## config.mk

```make
export PLATFORM = asap7
export DESIGN_NAME = fetch_queue_unit_flat
export DESIGN_NICKNAME = d
export VERILOG_FILES = /design/src/rtl/fetch_queue_unit_pkg.sv /design/src/rtl/fetch_queue_unit_if.sv /design/src/rtl/fetch_queue.sv /design/src/rtl/fetch_queue_unit.sv /design/src/flat_wrapper.sv
export SDC_FILE = /design/constraint.sdc
export NUM_CORES = 1
export LEC_CHECK = 0
export ABC_AREA = 1
export BUFFER_PORTS_ARGS = -buffer_cell BUFx2_ASAP7_75t_R
export CAP_MARGIN = 15
export CORE_ASPECT_RATIO = 0.8
export CORE_MARGIN = 2
export CORE_UTILIZATION = 30
export CORNER = TC
export CTS_BUF_LIST = BUFx8_ASAP7_75t_R
export DETAILED_ROUTE_END_ITERATION = 8
export SYNTH_ARGS = -nofsm -noshare
export SYNTH_HDL_FRONTEND = slang
export SYNTH_SLANG_ARGS = --single-unit
export TNS_END_PERCENT = 100
```

## constraint.sdc

```tcl
# times in ps, capacitances in fF
create_clock -name CLK -period 510 [get_ports CLK]
set_clock_uncertainty 15 [all_clocks]
set_input_delay 51 -clock CLK [delete_from_list [all_inputs] [get_ports CLK]]
set_output_delay 51 -clock CLK [all_outputs]
set_load 5 [all_outputs]
```

## src/rtl/fetch_queue_unit_pkg.sv

```systemverilog
// fetch_pkg: shared types and constants for the instruction-fetch stage.
//   fetch_entry_t  - one queued fetch result {pc, ir, iam, iaf}
//   fetch_state_e  - fetch sequencer states
//   PC_INC         - sequential fetch stride in bytes
// The entry is sized for the widest supported configuration (64-bit PC,
// 32-bit instruction). Narrower XLEN/ILEN settings zero-extend into it.
package fetch_pkg;

    localparam int unsigned FETCH_XLEN = 64;
    localparam int unsigned FETCH_ILEN = 32;

    localparam logic [FETCH_XLEN-1:0] PC_INC = 64'd4;

    typedef enum logic [1:0] {
        RUN   = 2'd0,  // free to request (credit permitting)
        WAIT  = 2'd1,  // one request outstanding, response is wanted
        DRAIN = 2'd2,  // one request outstanding, response will be dropped
        HALT  = 2'd3   // faulted or misaligned; wait for a flush
    } fetch_state_e;

    typedef struct packed {
        logic [FETCH_XLEN-1:0] pc;
        logic [FETCH_ILEN-1:0] ir;
        logic                  iam;
        logic                  iaf;
    } fetch_entry_t;

endpackage

```

## src/rtl/fetch_queue_unit_if.sv

```systemverilog
// fetch_queue_unit_if: bundles the flush inputs, the instruction-cache
// request/response handshake and the decode handshake of the fetch stage.
//   master - the fetch unit's view (drives IC_REQ_* and DE_* outputs)
//   slave  - the environment's view (cache, decode, writeback, trap logic)
interface fetch_queue_unit_if #(
    parameter int unsigned XLEN = 64,
    parameter int unsigned ILEN = 32
);

    logic            WB_REDIRECT_V;
    logic [XLEN-1:0] WB_REDIRECT_PC;
    logic            TRAP_V;
    logic [XLEN-1:0] DE_MTVEC;

    logic            IC_REQ_V;
    logic [XLEN-1:0] IC_REQ_PC;
    logic            IC_REQ_RDY;
    logic            IC_RSP_V;
    logic [ILEN-1:0] IC_RSP_INSTR;
    logic            IC_RSP_ERR;

    logic            DE_V;
    logic            DE_RDY;
    logic [ILEN-1:0] DE_IR;
    logic [XLEN-1:0] DE_PC;
    logic [XLEN-1:0] DE_NPC;
    logic            DE_IAM;
    logic            DE_IAF;

    modport master (
        input  WB_REDIRECT_V, WB_REDIRECT_PC, TRAP_V, DE_MTVEC,
        input  IC_REQ_RDY, IC_RSP_V, IC_RSP_INSTR, IC_RSP_ERR, DE_RDY,
        output IC_REQ_V, IC_REQ_PC,
        output DE_V, DE_IR, DE_PC, DE_NPC, DE_IAM, DE_IAF
    );

    modport slave (
        output WB_REDIRECT_V, WB_REDIRECT_PC, TRAP_V, DE_MTVEC,
        output IC_REQ_RDY, IC_RSP_V, IC_RSP_INSTR, IC_RSP_ERR, DE_RDY,
        input  IC_REQ_V, IC_REQ_PC,
        input  DE_V, DE_IR, DE_PC, DE_NPC, DE_IAM, DE_IAF
    );

endinterface

```

## src/rtl/fetch_queue.sv

```systemverilog
// fetch_queue: synchronous FIFO of fetch_entry_t.
//   clk, rst      - clock, synchronous active-high reset
//   flush         - empty the queue; wins over push and pop
//   push/push_data- enqueue (ignored when full)
//   pop           - dequeue head (ignored when empty)
//   head          - current head entry (valid when !empty)
//   full/empty/count - occupancy status
module fetch_queue
    import fetch_pkg::*;
#(
    parameter  int unsigned DEPTH = 4,
    localparam int unsigned PTR_W = $clog2(DEPTH),
    localparam int unsigned CNT_W = PTR_W + 1
) (
    input  logic             clk,
    input  logic             rst,
    input  logic             flush,
    input  logic             push,
    input  fetch_entry_t     push_data,
    input  logic             pop,
    output fetch_entry_t     head,
    output logic             full,
    output logic             empty,
    output logic [CNT_W-1:0] count
);

    fetch_entry_t     mem_q [DEPTH];
    logic [PTR_W-1:0] wr_ptr_q, wr_ptr_d;
    logic [PTR_W-1:0] rd_ptr_q, rd_ptr_d;
    logic [CNT_W-1:0] count_q, count_d;
    logic             do_push, do_pop;

    assign full  = (count_q == CNT_W'(DEPTH));
    assign empty = (count_q == '0);
    assign count = count_q;
    assign head  = mem_q[rd_ptr_q];

    // NOTE: every variable written here gets a default first so no path
    // leaves it unassigned, which would otherwise infer a latch.
    always_comb begin
        do_push  = push && !full && !flush;
        do_pop   = pop && !empty && !flush;
        wr_ptr_d = wr_ptr_q;
        rd_ptr_d = rd_ptr_q;
        count_d  = count_q;
        if (flush) begin
            wr_ptr_d = '0;
            rd_ptr_d = '0;
            count_d  = '0;
        end else begin
            // Power-of-two depth: pointers wrap by natural overflow.
            if (do_push) wr_ptr_d = wr_ptr_q + PTR_W'(1);
            if (do_pop)  rd_ptr_d = rd_ptr_q + PTR_W'(1);
            count_d = count_q + CNT_W'(do_push) - CNT_W'(do_pop);
        end
    end

    // NOTE: sequential state uses non-blocking assignments so every flop
    // samples pre-edge values regardless of statement order.
    always_ff @(posedge clk) begin
        if (rst) begin
            wr_ptr_q <= '0;
            rd_ptr_q <= '0;
            count_q  <= '0;
        end else begin
            wr_ptr_q <= wr_ptr_d;
            rd_ptr_q <= rd_ptr_d;
            count_q  <= count_d;
        end
    end

    // NOTE: storage is not reset; an entry is only observed once count
    // says it was written, so resetting it would only cost reset fan-out.
    always_ff @(posedge clk) begin
        if (do_push) mem_q[wr_ptr_q] <= push_data;
    end

endmodule

```

## src/rtl/fetch_queue_unit.sv

```systemverilog
// fetch_queue_unit: instruction-fetch stage. Issues PC-ordered requests to
// the instruction cache (at most one outstanding), buffers results in a
// DEPTH-entry queue and hands them to decode. Trap/redirect flush the
// queue and restart fetch; misaligned PCs and access faults become tagged
// entries followed by a halt until the next flush.
//   CLK, RESET - clock, synchronous active-high reset
//   bus        - fetch_queue_unit_if.master (flush, cache and decode ports)
module fetch_queue_unit
    import fetch_pkg::*;
#(
    parameter int unsigned     XLEN     = 64,
    parameter int unsigned     ILEN     = 32,
    parameter int unsigned     DEPTH    = 4,
    parameter logic [XLEN-1:0] RESET_PC = 64'h0
) (
    input logic                CLK,
    input logic                RESET,
    fetch_queue_unit_if.master bus
);

    localparam int unsigned CNT_W = $clog2(DEPTH) + 1;

    fetch_state_e     state_q, state_d;
    logic [XLEN-1:0]  fetch_pc_q, fetch_pc_d;

    logic             flush, inflight, de_v;
    logic [XLEN-1:0]  flush_pc;
    logic             req_v;
    logic [XLEN-1:0]  req_pc;

    logic             q_push, q_pop, q_full, q_empty;
    logic [CNT_W-1:0] q_count;
    fetch_entry_t     q_wdata, q_head;

    assign flush    = bus.TRAP_V || bus.WB_REDIRECT_V;
    assign flush_pc = bus.TRAP_V ? bus.DE_MTVEC : bus.WB_REDIRECT_PC;
    assign inflight = (state_q == WAIT) || (state_q == DRAIN);
    assign de_v     = !q_empty && !RESET;
    assign q_pop    = de_v && bus.DE_RDY;

    always_comb begin
        state_d    = state_q;
        fetch_pc_d = fetch_pc_q;
        q_push     = 1'b0;
        q_wdata    = '0;
        req_v      = 1'b0;
        req_pc     = fetch_pc_q;
        unique case (state_q)
            RUN: begin
                if (fetch_pc_q[1:0] != 2'b00) begin
                    // Misaligned target: report it in-order, never fetch it.
                    if (!q_full) begin
                        q_push      = 1'b1;
                        q_wdata.pc  = FETCH_XLEN'(fetch_pc_q);
                        q_wdata.iam = 1'b1;
                        state_d     = HALT;
                    end
                end else begin
                    req_v = !q_full;
                    if (req_v && bus.IC_REQ_RDY) state_d = WAIT;
                end
            end
            WAIT: begin
                if (bus.IC_RSP_V) begin
                    q_push      = 1'b1;
                    q_wdata.pc  = FETCH_XLEN'(fetch_pc_q);
                    q_wdata.ir  = bus.IC_RSP_ERR ? '0 : FETCH_ILEN'(bus.IC_RSP_INSTR);
                    q_wdata.iaf = bus.IC_RSP_ERR;
                    fetch_pc_d  = fetch_pc_q + XLEN'(PC_INC);
                    if (bus.IC_RSP_ERR) begin
                        state_d = HALT;
                    end else begin
                        // Back-to-back issue: the entry being pushed now
                        // occupies a slot, the retiring request frees none.
                        req_v   = (int'(q_count) + 1) < int'(DEPTH);
                        req_pc  = fetch_pc_d;
                        state_d = (req_v && bus.IC_REQ_RDY) ? WAIT : RUN;
                    end
                end
            end
            DRAIN: begin
                if (bus.IC_RSP_V) state_d = RUN;
            end
            HALT: begin
            end
            default: state_d = RUN;
        endcase
        if (flush) begin
            // A response landing in the flush cycle retires the request.
            q_push     = 1'b0;
            req_v      = 1'b0;
            fetch_pc_d = flush_pc;
            state_d    = (inflight && !bus.IC_RSP_V) ? DRAIN : RUN;
        end
        if (RESET) req_v = 1'b0;
    end

    always_ff @(posedge CLK) begin
        if (RESET) begin
            state_q    <= RUN;
            fetch_pc_q <= RESET_PC;
        end else begin
            state_q    <= state_d;
            fetch_pc_q <= fetch_pc_d;
        end
    end

    fetch_queue #(.DEPTH(DEPTH)) u_queue (
        .clk       (CLK),
        .rst       (RESET),
        .flush     (flush),
        .push      (q_push),
        .push_data (q_wdata),
        .pop       (q_pop),
        .head      (q_head),
        .full      (q_full),
        .empty     (q_empty),
        .count     (q_count)
    );

    assign bus.IC_REQ_V  = req_v;
    assign bus.IC_REQ_PC = req_pc;

    // Idle decode outputs (reset or empty queue) show the reset PC.
    always_comb begin
        bus.DE_V   = de_v;
        bus.DE_IR  = '0;
        bus.DE_PC  = RESET_PC;
        bus.DE_NPC = RESET_PC + XLEN'(PC_INC);
        bus.DE_IAM = 1'b0;
        bus.DE_IAF = 1'b0;
        if (de_v) begin
            bus.DE_IR  = ILEN'(q_head.ir);
            bus.DE_PC  = XLEN'(q_head.pc);
            bus.DE_NPC = XLEN'(q_head.pc) + XLEN'(PC_INC);
            bus.DE_IAM = q_head.iam;
            bus.DE_IAF = q_head.iaf;
        end
    end

endmodule

```

## src/flat_wrapper.sv

```systemverilog
// flat-port wrapper written by rule: the top's interface ports become plain ports
module fetch_queue_unit_flat import fetch_pkg::*;
#(
    parameter int unsigned     XLEN     = 64,
    parameter int unsigned     ILEN     = 32,
    parameter int unsigned     DEPTH    = 4,
    parameter logic [XLEN-1:0] RESET_PC = 64'h0
)
  (CLK, RESET, bus_WB_REDIRECT_V, bus_WB_REDIRECT_PC, bus_TRAP_V, bus_DE_MTVEC, bus_IC_REQ_RDY, bus_IC_RSP_V, bus_IC_RSP_INSTR, bus_IC_RSP_ERR, bus_DE_RDY, bus_IC_REQ_V, bus_IC_REQ_PC, bus_DE_V, bus_DE_IR, bus_DE_PC, bus_DE_NPC, bus_DE_IAM, bus_DE_IAF);
  fetch_queue_unit_if #(.XLEN(XLEN), .ILEN(ILEN)) bus_i ();
  input logic CLK;
  input logic RESET;
  input wire logic [$bits(bus_i.WB_REDIRECT_V)-1:0] bus_WB_REDIRECT_V;
  input wire logic [$bits(bus_i.WB_REDIRECT_PC)-1:0] bus_WB_REDIRECT_PC;
  input wire logic [$bits(bus_i.TRAP_V)-1:0] bus_TRAP_V;
  input wire logic [$bits(bus_i.DE_MTVEC)-1:0] bus_DE_MTVEC;
  input wire logic [$bits(bus_i.IC_REQ_RDY)-1:0] bus_IC_REQ_RDY;
  input wire logic [$bits(bus_i.IC_RSP_V)-1:0] bus_IC_RSP_V;
  input wire logic [$bits(bus_i.IC_RSP_INSTR)-1:0] bus_IC_RSP_INSTR;
  input wire logic [$bits(bus_i.IC_RSP_ERR)-1:0] bus_IC_RSP_ERR;
  input wire logic [$bits(bus_i.DE_RDY)-1:0] bus_DE_RDY;
  output wire logic [$bits(bus_i.IC_REQ_V)-1:0] bus_IC_REQ_V;
  output wire logic [$bits(bus_i.IC_REQ_PC)-1:0] bus_IC_REQ_PC;
  output wire logic [$bits(bus_i.DE_V)-1:0] bus_DE_V;
  output wire logic [$bits(bus_i.DE_IR)-1:0] bus_DE_IR;
  output wire logic [$bits(bus_i.DE_PC)-1:0] bus_DE_PC;
  output wire logic [$bits(bus_i.DE_NPC)-1:0] bus_DE_NPC;
  output wire logic [$bits(bus_i.DE_IAM)-1:0] bus_DE_IAM;
  output wire logic [$bits(bus_i.DE_IAF)-1:0] bus_DE_IAF;
  assign bus_i.WB_REDIRECT_V = bus_WB_REDIRECT_V;
  assign bus_i.WB_REDIRECT_PC = bus_WB_REDIRECT_PC;
  assign bus_i.TRAP_V = bus_TRAP_V;
  assign bus_i.DE_MTVEC = bus_DE_MTVEC;
  assign bus_i.IC_REQ_RDY = bus_IC_REQ_RDY;
  assign bus_i.IC_RSP_V = bus_IC_RSP_V;
  assign bus_i.IC_RSP_INSTR = bus_IC_RSP_INSTR;
  assign bus_i.IC_RSP_ERR = bus_IC_RSP_ERR;
  assign bus_i.DE_RDY = bus_DE_RDY;
  assign bus_IC_REQ_V = bus_i.IC_REQ_V;
  assign bus_IC_REQ_PC = bus_i.IC_REQ_PC;
  assign bus_DE_V = bus_i.DE_V;
  assign bus_DE_IR = bus_i.DE_IR;
  assign bus_DE_PC = bus_i.DE_PC;
  assign bus_DE_NPC = bus_i.DE_NPC;
  assign bus_DE_IAM = bus_i.DE_IAM;
  assign bus_DE_IAF = bus_i.DE_IAF;
  fetch_queue_unit #(.XLEN(XLEN), .ILEN(ILEN), .DEPTH(DEPTH), .RESET_PC(RESET_PC)) u_core (.CLK(CLK), .RESET(RESET), .bus(bus_i));
endmodule
```

==> flow_metrics.env, run 1 <==
export IMPL_synth_common_cells="NOR2x1, AOI21x1, DFFHQNx1, NAND2x1, BUFx2"
export IMPL_cpMostUsedCell="NOR2x1"
export IMPL_use_m3_pct=16.1
export IMPL_rows=128
export IMPL_maxCapViolations=0
export IMPL_crit_path_end_kind="primary output"
export IMPL_start_util_pct=30.3
export IMPL_cp_arrival_ps=509
export IMPL_crit_fanout=8
export IMPL_crit_slowest_cell="DFFHQNx3"
export IMPL_maxSlewViolCount=121
export IMPL_hold_class="in -> reg"
export IMPL_insertion_delay_ps=97
export IMPL_ys_types=41
export IMPL_outcome="complete, but fails checks"
export IMPL_slew_headroom_pct=-50.6
export IMPL_synth_top_cell_area_share_pct=29.9
export IMPL_die_area_sq_um=1850
export IMPL_wl_per_cell_microns=3.16
export IMPL_totalWireLength_microns=15100
export IMPL_first_global_vias=33400
export IMPL_core_sq_um=1500
export IMPL_synth_main_ff_cell="DFFHQNx1"
export IMPL_synth_seq_cells=467
export IMPL_max_freq_ghz=1.74
export IMPL_drive_gt1_share_pct=34.7
export IMPL_vias_per_cell=8.17
export IMPL_switching_share_pct=35.0
export IMPL_die_h_microns=38.8
export IMPL_finalWorstSetupSlack_ps=-65.0
export IMPL_overflow=0
export IMPL_p_clk_share_pct=25.9
export IMPL_io_pins=396
export IMPL_p_int_uw=2350
export IMPL_port_buffers=395
export IMPL_area_growth_pct=20.8
export IMPL_antenna_left=0
export IMPL_fin_crit_sh_pct=113
export IMPL_clk_pin_slew_ps=16
export IMPL_synthTopCellsByArea="DFFHQNx1, AOI21x1, NOR2x1"
export IMPL_numCtsBuffers=58
export IMPL_vias=39074
export IMPL_netlist_instances=3696
export IMPL_place_area_sq_um=481
export IMPL_drtIter0Drc=706
export IMPL_comb_power_share_pct=35.2
export IMPL_drc_errors=0
export IMPL_stdcell_area_sq_um=549
export IMPL_final_core_util_pct=36.6
export IMPL_cts_sinks=467
export IMPL_synth_most_common_cell="NOR2x1"
export IMPL_dp_hpwl_microns=10400
export IMPL_cp_top_family="simple AND/OR/NAND/NOR gates"
export IMPL_syn_nets=3865
export IMPL_post_synth_instance_area_sq_um=455
export IMPL_rsz0062_at_grt="true"
export IMPL_h_tree_depth=2
export IMPL_yosys_area_top_type="DFFHQNx1"
export IMPL_p_per_area_nw_per_um2=6580
export IMPL_synth_warnings=1
export IMPL_critPathBufInv=5
export IMPL_synth_area_per_cell_sq_um=0.123
export IMPL_netSwitchingPower_uw=1260
export IMPL_power_leakage_uw=0.535
export IMPL_m2_usage_pct=23.8
export IMPL_path_cells="BUFx12f > INVx13 > BUFx12f > NOR2x1 > OAI22x1 > NOR2x1 > NAND2x1 > NOR2x1 > NAND2x1 > INVx1 > NAND2x1 > OAI21x1 > NOR2x1 > BUFx3"
export IMPL_grt_pass1_wl_microns=21300
export IMPL_die_w_microns=47.5
export IMPL_grt_max_degree=182
export IMPL_whs_ps=9.86
export IMPL_gp_congestion=0.589
export IMPL_cp_required_ps=444
export IMPL_violations="max-slew violations, negative setup slack"
export IMPL_grt_total_usage_pct=9.21
export IMPL_cts_root_buf="BUFx8"
export IMPL_seqPwrFrac_pct=38.9
export IMPL_crit_path_max_incr_delay_ps=79
export IMPL_peakVddDrop_mv=2.21
export IMPL_m4_usage_pct=3.59
export IMPL_fin_crit_ps=575
export IMPL_cp_start_kind="flip-flop"
export IMPL_hold_viol_final=0
export IMPL_nNetsFinal=4585
export IMPL_first_pass_iters=6
export IMPL_n_antenna_cell=0
export IMPL_worst_pin_slew_ps=482
export IMPL_setup_viol=58
export IMPL_ys_seq_area_share_pct=29.9
export IMPL_grt_busiest_layer="M2"
export IMPL_cts_max_path_buffers=3
export IMPL_cts_tree="built"
export IMPL_async_flop_share_pct=0
export IMPL_worstSetupPathType="reg -> out"
-- through the flow --
step | instances | total power, uW | worst slack (ps) | setup TNS (ps)
after detailed placement | 4206 | 2520 | 17.9 | 0
after floorplan | 3696 | 2250 | 93.3 | 0
after CTS | 4701 | 3560 | -64.2 | -2887
final | 4781 | 3610 | -65.0 | -2881
after global routing | 4781 | 3720 | -85.1 | -4105
after global placement | 4206 | 2520 | 21.3 | 0
-- worst paths after layout --
path | startpoint | end | slack, ps | cells after the start
setup / recovery | flip-flop | bus_DE_NPC[58] | -65 | 14
hold / removal | bus_WB_REDIRECT_V | u_core.u_queue.count[1]$_SDFF_PP0_ | 10 | 4
setup reg to reg | u_core.u_queue.count[1]$_SDFF_PP0_ | u_core.u_queue.mem_q[2][43]$_DFFE_PP_ | 21 | 7
hold reg to reg | u_core.u_queue.mem_q[3][20]$_DFFE_PP_ | u_core.u_queue.mem_q[3][20]$_DFFE_PP_ | 37 | 1
-- power groups by stage --
stage	logic, uW	clock network, uW	registers [uW]
after floorplan	843	0	1410
after global placement	1080	0	1440
after detailed placement	1080	0	1440
after CTS	1210	938	1400
after global routing	1330	978	1410
final	1270	936	1410
-- logic make-up after synthesis --
family / count (synthesis) / share of synthesized area [%]
AOI/OAI and AO/OA: 1101 / 27.6
xor gates and xnor gates: 54 / 1.91
and+or+nand+nor: 1531 / 32.4
buffers and inverters: 542 / 8.09
DFF: 467 / 29.9
adders and majority gates: 1 / 0.0449
-- sequential cells by signal, indices dropped and copies added (netlist names), named ones only --
register	count
u_core.u_queue.mem_q	392
u_core.u_queue.count	3
u_core.u_queue.wr_ptr_q	2
u_core.state_q	2
u_core.u_queue.rd_ptr_q	2
u_core.fetch_pc_q	64
-- layer usage --
layer / wire length, microns / vias up / part of all wire (%)
M1: - / 14370 / -
M2: 6230 / 21660 / 41
M3: 6430 / 2739 / 43
M4: 2000 / 298 / 13
M5: 416 / 5 / 2.8
M6: 6 / 2 / 0.040
M7: 0 / - / 0
-- final cells by class --
type                    instances  area (sq um)
clock inverters                28          1.72
inverters                     181          8.79
repair inverters                3         0.408
fillers                      6964           953
multi-input cells            2687           289
well taps                     321          9.36
clock buffers                  76          13.3
flip-flops and latches        467           137
repair buffers               1018          90.0
-- what timing repair did --
item / 4_1_cts / 5_1_grt
setup buffers: 90 / 68
endpoints found under the setup margin: 141 / 129
pin swaps: 92 / 155
cloned: 10 / 15
hold endpoints to repair: 195 / 0
gates resized for setup: 179 / 164
hold buffers: 291 / 0
-- worst reg2reg max path: cells and delay by family, from the launching register on --
| family | cells | stage delay, ps |
|---|---|---|
| AOI/OAI and AO/OA | 1 | 15 |
| DFF | 1 | 60 |
| and+or+nand+nor | 5 | 340 |
| buffers and inverters | 1 | 41 |
-- cells in the final DEF, fill, tap and decap left out, types with 26 or more instances in the layout --
master | netlist | layout
AND2x2 | 94 | 87
AND3x1 | 60 | 57
AND4x1 | 201 | 201
AND5x1 | 168 | 168
AO21x1 | 250 | 250
AOI21x1 | 507 | 507
AOI221x1 | 34 | 34
BUFx2 | 313 | 618
BUFx3 | 28 | 307
BUFx6f | 6 | 49
BUFx8 | 0 | 79
DFFHQNx1 | 467 | 440
INVx1 | 170 | 169
INVx2 | 9 | 26
NAND2x1 | 337 | 292
NAND2x2 | 27 | 72
NOR2x1 | 523 | 459
NOR2x2 | 27 | 91
OA21x2 | 43 | 43
OAI21x1 | 170 | 170
OAI22x1 | 59 | 59
OR3x1 | 47 | 44
XOR2x2 | 48 | 48
Power figures use the tool's default switching activity.
==> inputs of run 2 (changes only) <==
--- a/config.mk
+++ b/config.mk
@@ -9,7 +9,6 @@
 export BUFFER_PORTS_ARGS = -buffer_cell BUFx2_ASAP7_75t_R
 export CAP_MARGIN = 15
 export CORE_ASPECT_RATIO = 0.8
-export CORE_MARGIN = 2
 export CORE_UTILIZATION = 30
 export CORNER = TC
 export CTS_BUF_LIST = BUFx8_ASAP7_75t_R
==> run 2 against run 1 <==
- the run still ends with max-slew violations, negative setup slack unresolved
- final area is 0.11% lower
- clock power grew 0.4%
- largest power group unchanged
- clock-buffer cell count shrank 1
- setup slack lost 9.5 ps
- critical endpoint unchanged
- largest cell class unchanged
- core utilization about the same
- first-iteration DRC count is 19% lower
- sequential share of layout area hardly changed
- sequential power hardly changed
==> flow_metrics.env, run 2 (synthesis results as in run 1) <==
export IMPL_final_core_util_pct=36.5
export IMPL_worstSetupPathType="reg -> out"
export IMPL_timing_rr_start="u_core.u_queue.count[1]$_SDFF_PP0_"
export IMPL_power_leakage_uw=0.534
export IMPL_die_area_sq_um=1680
export IMPL_cts_max_path_buffers=3
export IMPL_overflow=0
export IMPL_h_tree_depth=2
export IMPL_crit_slowest_cell="DFFHQNx3"
export IMPL_largest_reg_flops=392
export IMPL_die_w_microns=45.5
export IMPL_regMostFlops="u_core.u_queue.mem_q"
export IMPL_dp_slack_ps=5.21
export IMPL_maxSlewViolCount=86
export IMPL_n_antenna_cell=0
export IMPL_drc_errors=0
export IMPL_dp_hpwl_microns=9830
export IMPL_antenna_left=0
export IMPL_worst_pin_slew_ps=390
export IMPL_grt_total_usage_pct=10.0
export IMPL_first_global_vias=33674
export IMPL_cts_tree="built"
export IMPL_finalWorstSetupSlack_ps=-74.5
export IMPL_slew_headroom_pct=-21.8
export IMPL_hold_viol_final=0
export IMPL_final_cell_mix="BUFx2, AOI21x1, NOR2x1"
export IMPL_violations="max-slew violations, negative setup slack"
export IMPL_maxCapViolations=0
export IMPL_start_util_pct=30.3
export IMPL_area_growth_pct=20.7
export IMPL_fin_crit_ps=585
export IMPL_cpMostUsedCell="NOR2x1"
export IMPL_grt_max_degree=185
export IMPL_crit_path_max_incr_delay_ps=79
export IMPL_critPathBufInv=5
export IMPL_first_pass_iters=4
export IMPL_vias=38719
export IMPL_outcome="complete, but fails checks"
export IMPL_layout_commonest_cell="BUFx2"
export IMPL_hp_start="bus_DE_MTVEC[12]"
export IMPL_cp_start_kind="flip-flop"
export IMPL_gp_congestion=0.579
export IMPL_clk_pin_slew_ps=16
export IMPL_p_per_area_nw_per_um2=6580
export IMPL_rsz0062_at_grt="true"
export IMPL_hold_class="in -> reg"
export IMPL_cp_required_ps=444
export IMPL_vias_per_cell=8.14
export IMPL_setup_viol=57
export IMPL_nNetsFinal=4563
export IMPL_max_freq_ghz=1.71
export IMPL_grt_pass1_wl_microns=20900
export IMPL_drive_gt1_share_pct=34.7
export IMPL_die_h_microns=36.8
export IMPL_crit_path_end_kind="primary output"
export IMPL_cp_top_family="simple AND/OR/NAND/NOR gates"
export IMPL_wl_per_cell_microns=3.07
export IMPL_path_cells="BUFx12f > INVx6 > BUFx6f > NOR2x1 > OAI22x1 > NOR2x1 > NAND2x1 > NOR2x1 > NAND2x1 > NOR2x1 > INVx2 > OAI21x1 > NOR2x1 > BUFx3"
export IMPL_whs_ps=9.26
export IMPL_cts_root_buf="BUFx8"
export IMPL_io_pins=396
export IMPL_totalWireLength_microns=14600
export IMPL_fin_crit_sh_pct=115
export IMPL_cp_arrival_ps=519
export IMPL_crit_fanout=4
export IMPL_rows=128
export IMPL_peakVddDrop_mv=2.24
export IMPL_core_sq_um=1500
export IMPL_insertion_delay_ps=99
export IMPL_drtIter0Drc=570
export IMPL_numCtsBuffers=58
export IMPL_cts_sinks=467
export IMPL_port_buffers=395
export IMPL_totalPowerFinal_uw=3610
run 2: changes by cell type in the layout (fill, tap and decap cells not counted), moves of 5 or more:
cell,previous run,this run
INVx1,169,163
AND3x1,57,51
BUFx6f,49,60
NAND2x1,292,287
INVx2,26,31
NAND2x2,72,77
DFFHQNx2,23,16
BUFx2,618,589
DFFHQNx1,440,447
run 2: tightest hold or removal path, stage by stage:
cell and delay, ps:
BUFx2 16, OAI22x1 12, BUFx2 18, AO21x1 13, BUFx2 17, AOI21x1 8
run 2: what timing repair did:
action,in CTS,in global routing
pin swaps,127,122
resized for setup,198,185
setup buffers,92,72
setup endpoints to repair,107,115
cloned,16,3
hold endpoints to repair,194,0
hold buffers,289,0
run 2: worst paths after layout:
| check | endpoint | cells past startpoint | slack [ps] |
|---|---|---|---|
| min reg2reg | u_core.u_queue.mem_q[3][6]$_DFFE_PP_ | 1 | 37 |
| min | u_core.fetch_pc_q[12]$_SDFFE_PP0P_ | 6 | 9 |
| max reg2reg | u_core.u_queue.mem_q[0][42]$_DFFE_PP_ | 9 | 31 |
| max | bus_DE_NPC[58] | 14 | -75 |
run 2: power breakdown:
part / internal [uW] / switching, uW
Clock: 511 / 429
Sequential: 1290 / 119
Combinational: 540 / 726
run 2: final cells by class:
class	count	area, sq um
clock inverters	27	2.29
repair inverters	2	0.262
inverters	181	8.78
flip-flops and latches	467	137
multi-input cells	2687	290
fillers	6956	953
clock buffers	75	13.1
well taps	321	9.36
repair buffers	997	88.4
run 2: through the flow:
| stage | cells | area, sq um | TNS (ps) |
|---|---|---|---|
| finish | 4757 | 549 | -3207 |
| global route | 4757 | 549 | -4521 |
| CTS | 4682 | 535 | -3305 |
| detailed placement | 4183 | 479 | 0 |
| global placement | 4183 | 479 | 0 |
| floorplan | 3696 | 455 | 0 |
run 2: layer usage:
layer  global-route usage [%]  share of wire [%]  routed length [microns]  vias to the layer above
M1                          -                  -                        -                    14324
M2                       25.9                 41                     6050                    21413
M3                       18.0                 43                     6330                     2669
M4                       3.86                 13                     1920                      311
M5                       1.52                2.2                      324                        2
M6                          0                  0                        0                        0
M7                          0                  0                        0                        -
==> inputs of run 3 (changes only) <==
--- a/config.mk
+++ b/config.mk
@@ -8,11 +8,14 @@
 export ABC_AREA = 1
 export BUFFER_PORTS_ARGS = -buffer_cell BUFx2_ASAP7_75t_R
 export CAP_MARGIN = 15
+export CELL_PAD_IN_SITES_DETAIL_PLACEMENT = 1
+export CELL_PAD_IN_SITES_GLOBAL_PLACEMENT = 1
 export CORE_ASPECT_RATIO = 0.8
 export CORE_UTILIZATION = 30
 export CORNER = TC
 export CTS_BUF_LIST = BUFx8_ASAP7_75t_R
 export DETAILED_ROUTE_END_ITERATION = 8
+export PLACE_DENSITY_LB_ADDON = 0.1
 export SYNTH_ARGS = -nofsm -noshare
 export SYNTH_HDL_FRONTEND = slang
 export SYNTH_SLANG_ARGS = --single-unit
==> run 3 against run 2 <==
- worst hold slack gained 1.3 ps
- critical path depth rose by 1
- sequential power about the same
- the flow still finishes with violations (max-slew violations, negative setup slack)
- total power is 2.2% higher
- non-clock buffer count rose by 96
==> flow_metrics.env, run 3 (synthesis results as in run 1) <==
export IMPL_hold_class="in -> reg"
export IMPL_worstSetupPathType="reg -> out"
export IMPL_seqPwrFrac_pct=38.2
export IMPL_crit_path_max_incr_delay_ps=67
export IMPL_rsz0062_at_grt="true"
export IMPL_route_layer_m2_wl_microns=7670
export IMPL_io_pins=396
export IMPL_tns_ps=-2840
export IMPL_die_w_microns=45.5
export IMPL_grt_pass1_wl_microns=23000
export IMPL_core_sq_um=1500
export IMPL_totalWireLength_microns=16100
export IMPL_maxCapViolations=0
export IMPL_vias=38396
export IMPL_netSwitchingPower_uw=1280
export IMPL_m4_usage_pct=2.75
export IMPL_m2_usage_pct=29.9
export IMPL_cts_max_path_buffers=3
export IMPL_comb_power_share_pct=35.0
export IMPL_dp_hpwl_microns=10900
export IMPL_n_antenna_cell=0
export IMPL_overflow=0
export IMPL_first_global_vias=35225
export IMPL_drive_gt1_share_pct=35.7
export IMPL_port_buffers=395
export IMPL_p_int_uw=2410
export IMPL_vias_per_cell=7.89
export IMPL_crit_fanout=8
export IMPL_switching_share_pct=34.6
export IMPL_die_area_sq_um=1680
export IMPL_insertion_delay_ps=98
export IMPL_start_util_pct=30.3
export IMPL_path_cells="BUFx6f > BUFx12f > BUFx16f > OAI21x1 > OAI22x1 > NOR2x1 > NAND2x1 > BUFx3 > NOR2x1 > NAND2x1 > NOR2x1 > BUFx3 > AOI21x1 > NOR2x1 > BUFx3"
export IMPL_reg2reg_slack_ps=-3
export IMPL_die_h_microns=36.8
export IMPL_crit_path_end_kind="primary output"
export IMPL_p_clk_share_pct=26.8
export IMPL_slew_headroom_pct=-8.22
export IMPL_m3_length_microns=7060
export IMPL_timing_rr_start="u_core.u_queue.count[1]$_SDFF_PP0_"
export IMPL_power_leakage_uw=0.552
export IMPL_fin_crit_sh_pct=113
export IMPL_critPathBufInv=6
export IMPL_hp_start="bus_DE_MTVEC[28]"
export IMPL_cts_sinks=467
export IMPL_gp_congestion=0.564
export IMPL_antenna_left=0
export IMPL_dr_wl_m4_microns=1060
export IMPL_drtIter0Drc=464
export IMPL_p_per_area_nw_per_um2=6610
export IMPL_cpMostUsedCell="NOR2x1"
export IMPL_area_growth_pct=22.8
export IMPL_use_m3_pct=20.5
export IMPL_nNetsFinal=4665
export IMPL_cts_root_buf="BUFx8"
export IMPL_clk_pin_slew_ps=16
export IMPL_outcome="complete, but fails checks"
export IMPL_dpl_cell_count=4257
export IMPL_cp_required_ps=444
export IMPL_drc_errors=0
export IMPL_finalWorstSetupSlack_ps=-64.3
export IMPL_setup_viol=60
export IMPL_regMostFlops="u_core.u_queue.mem_q"
export IMPL_crit_slowest_cell="DFFHQNx3"
export IMPL_largest_reg_flops=392
export IMPL_h_tree_depth=2
export IMPL_layout_commonest_cell="BUFx2"
export IMPL_fin_crit_ps=574
export IMPL_cts_tree="built"
export IMPL_cp_top_family="buffers and inverters"
export IMPL_violations="max-slew violations, negative setup slack"
export IMPL_final_cell_mix="BUFx2, AOI21x1, NOR2x1"
export IMPL_hold_viol_final=0
export IMPL_cp_start_kind="flip-flop"
export IMPL_wl_per_cell_microns=3.31
export IMPL_grt_max_degree=185
export IMPL_final_cells=4864
export IMPL_cp_arrival_ps=508
export IMPL_rows=128
export IMPL_max_freq_ghz=1.74
export IMPL_worst_pin_slew_ps=346
export IMPL_first_pass_iters=4
export IMPL_peakVddDrop_mv=2.22
export IMPL_grt_busiest_layer="M2"
export IMPL_numCtsBuffers=61
export IMPL_maxSlewViolCount=52
export IMPL_grt_total_usage_pct=11.2
run 3: cell types whose count changed in the layout (fill, tap and decap cells not counted), moves of 10 or more:
cell / change
BUFx2: +29
BUFx3: +54
NOR2x1: +10
NOR2x2: -10
run 3: metrics by stage:
stage / hold slack, ps / area, sq um / power (uW) / worst slack (ps) / utilization (%)
floorplan: 35.7 / 455 / 2250 / 93.3 / -
global placement: 37.0 / 486 / 2560 / 17.0 / 32.3
detailed placement: 37.4 / 486 / 2560 / 18.6 / 32.3
CTS: 0.136 / 550 / 3690 / -66.1 / 36.6
global route: 1.08 / 559 / 3820 / -89.1 / 37.2
finish: 10.6 / 559 / 3690 / -64.3 / 37.2
run 3: worst paths after layout:
| kind | endpoint | depth (start not counted) |
|---|---|---|
| setup / recovery | bus_DE_NPC[59] | 15 |
| hold / removal | u_core.fetch_pc_q[28]$_SDFFE_PP0P_ | 4 |
| setup reg to reg | u_core.u_queue.mem_q[2][95]$_DFFE_PP_ | 10 |
| hold reg to reg | u_core.u_queue.mem_q[3][10]$_DFFE_PP_ | 1 |
run 3: what timing repair did:
| action | 4_1_cts | 5_1_grt |
|---|---|---|
| gates resized for setup | 319 | 90 |
| hold endpoints to repair | 198 | 1 |
| pin swaps | 176 | 110 |
| setup buffers | 106 | 56 |
| hold buffers | 310 | 1 |
| setup endpoints to repair | 146 | 124 |
| gates cloned | 22 | 2 |
run 3: power by group through the flow:
stage	clock network, uW	registers [uW]	logic [uW]
floorplan	0	1410	843
global placement	0	1440	1120
detailed placement	0	1440	1120
CTS	1000	1410	1270
global route	1040	1420	1360
finish	989	1410	1290
run 3: area by class of cell:
class                           instances  area, sq um
Clock buffer                           82         14.3
Clock inverter                         28         1.95
Fill cell                            9087          944
Inverter                              181         8.82
Multi-Input combinational cell       2687          289
Sequential cell                       467          137
Tap cell                              321         9.36
Timing Repair Buffer                 1093         97.8
Timing Repair inverter                  5        0.554
run 3: routing by layer:
| metal | vias to the layer above | part of all wire, % |
|---|---|---|
| M7 | - | 0 |
| M6 | 0 | 0 |
| M5 | 0 | 2.0 |
| M4 | 282 | 6.6 |
| M3 | 1556 | 44 |
| M2 | 22025 | 48 |
| M1 | 14533 | - |
run 3: worst reg2reg max path: stages (launching register included):
cell      delay (ps)
DFFHQNx1          60
AND2x2            29
NAND2x1           11
NAND2x1           21
NOR2x1            22
NAND2x2           26
NAND2x1           25
BUFx10            35
NAND2x1          203
AND4x1            45
AOI21x1           11
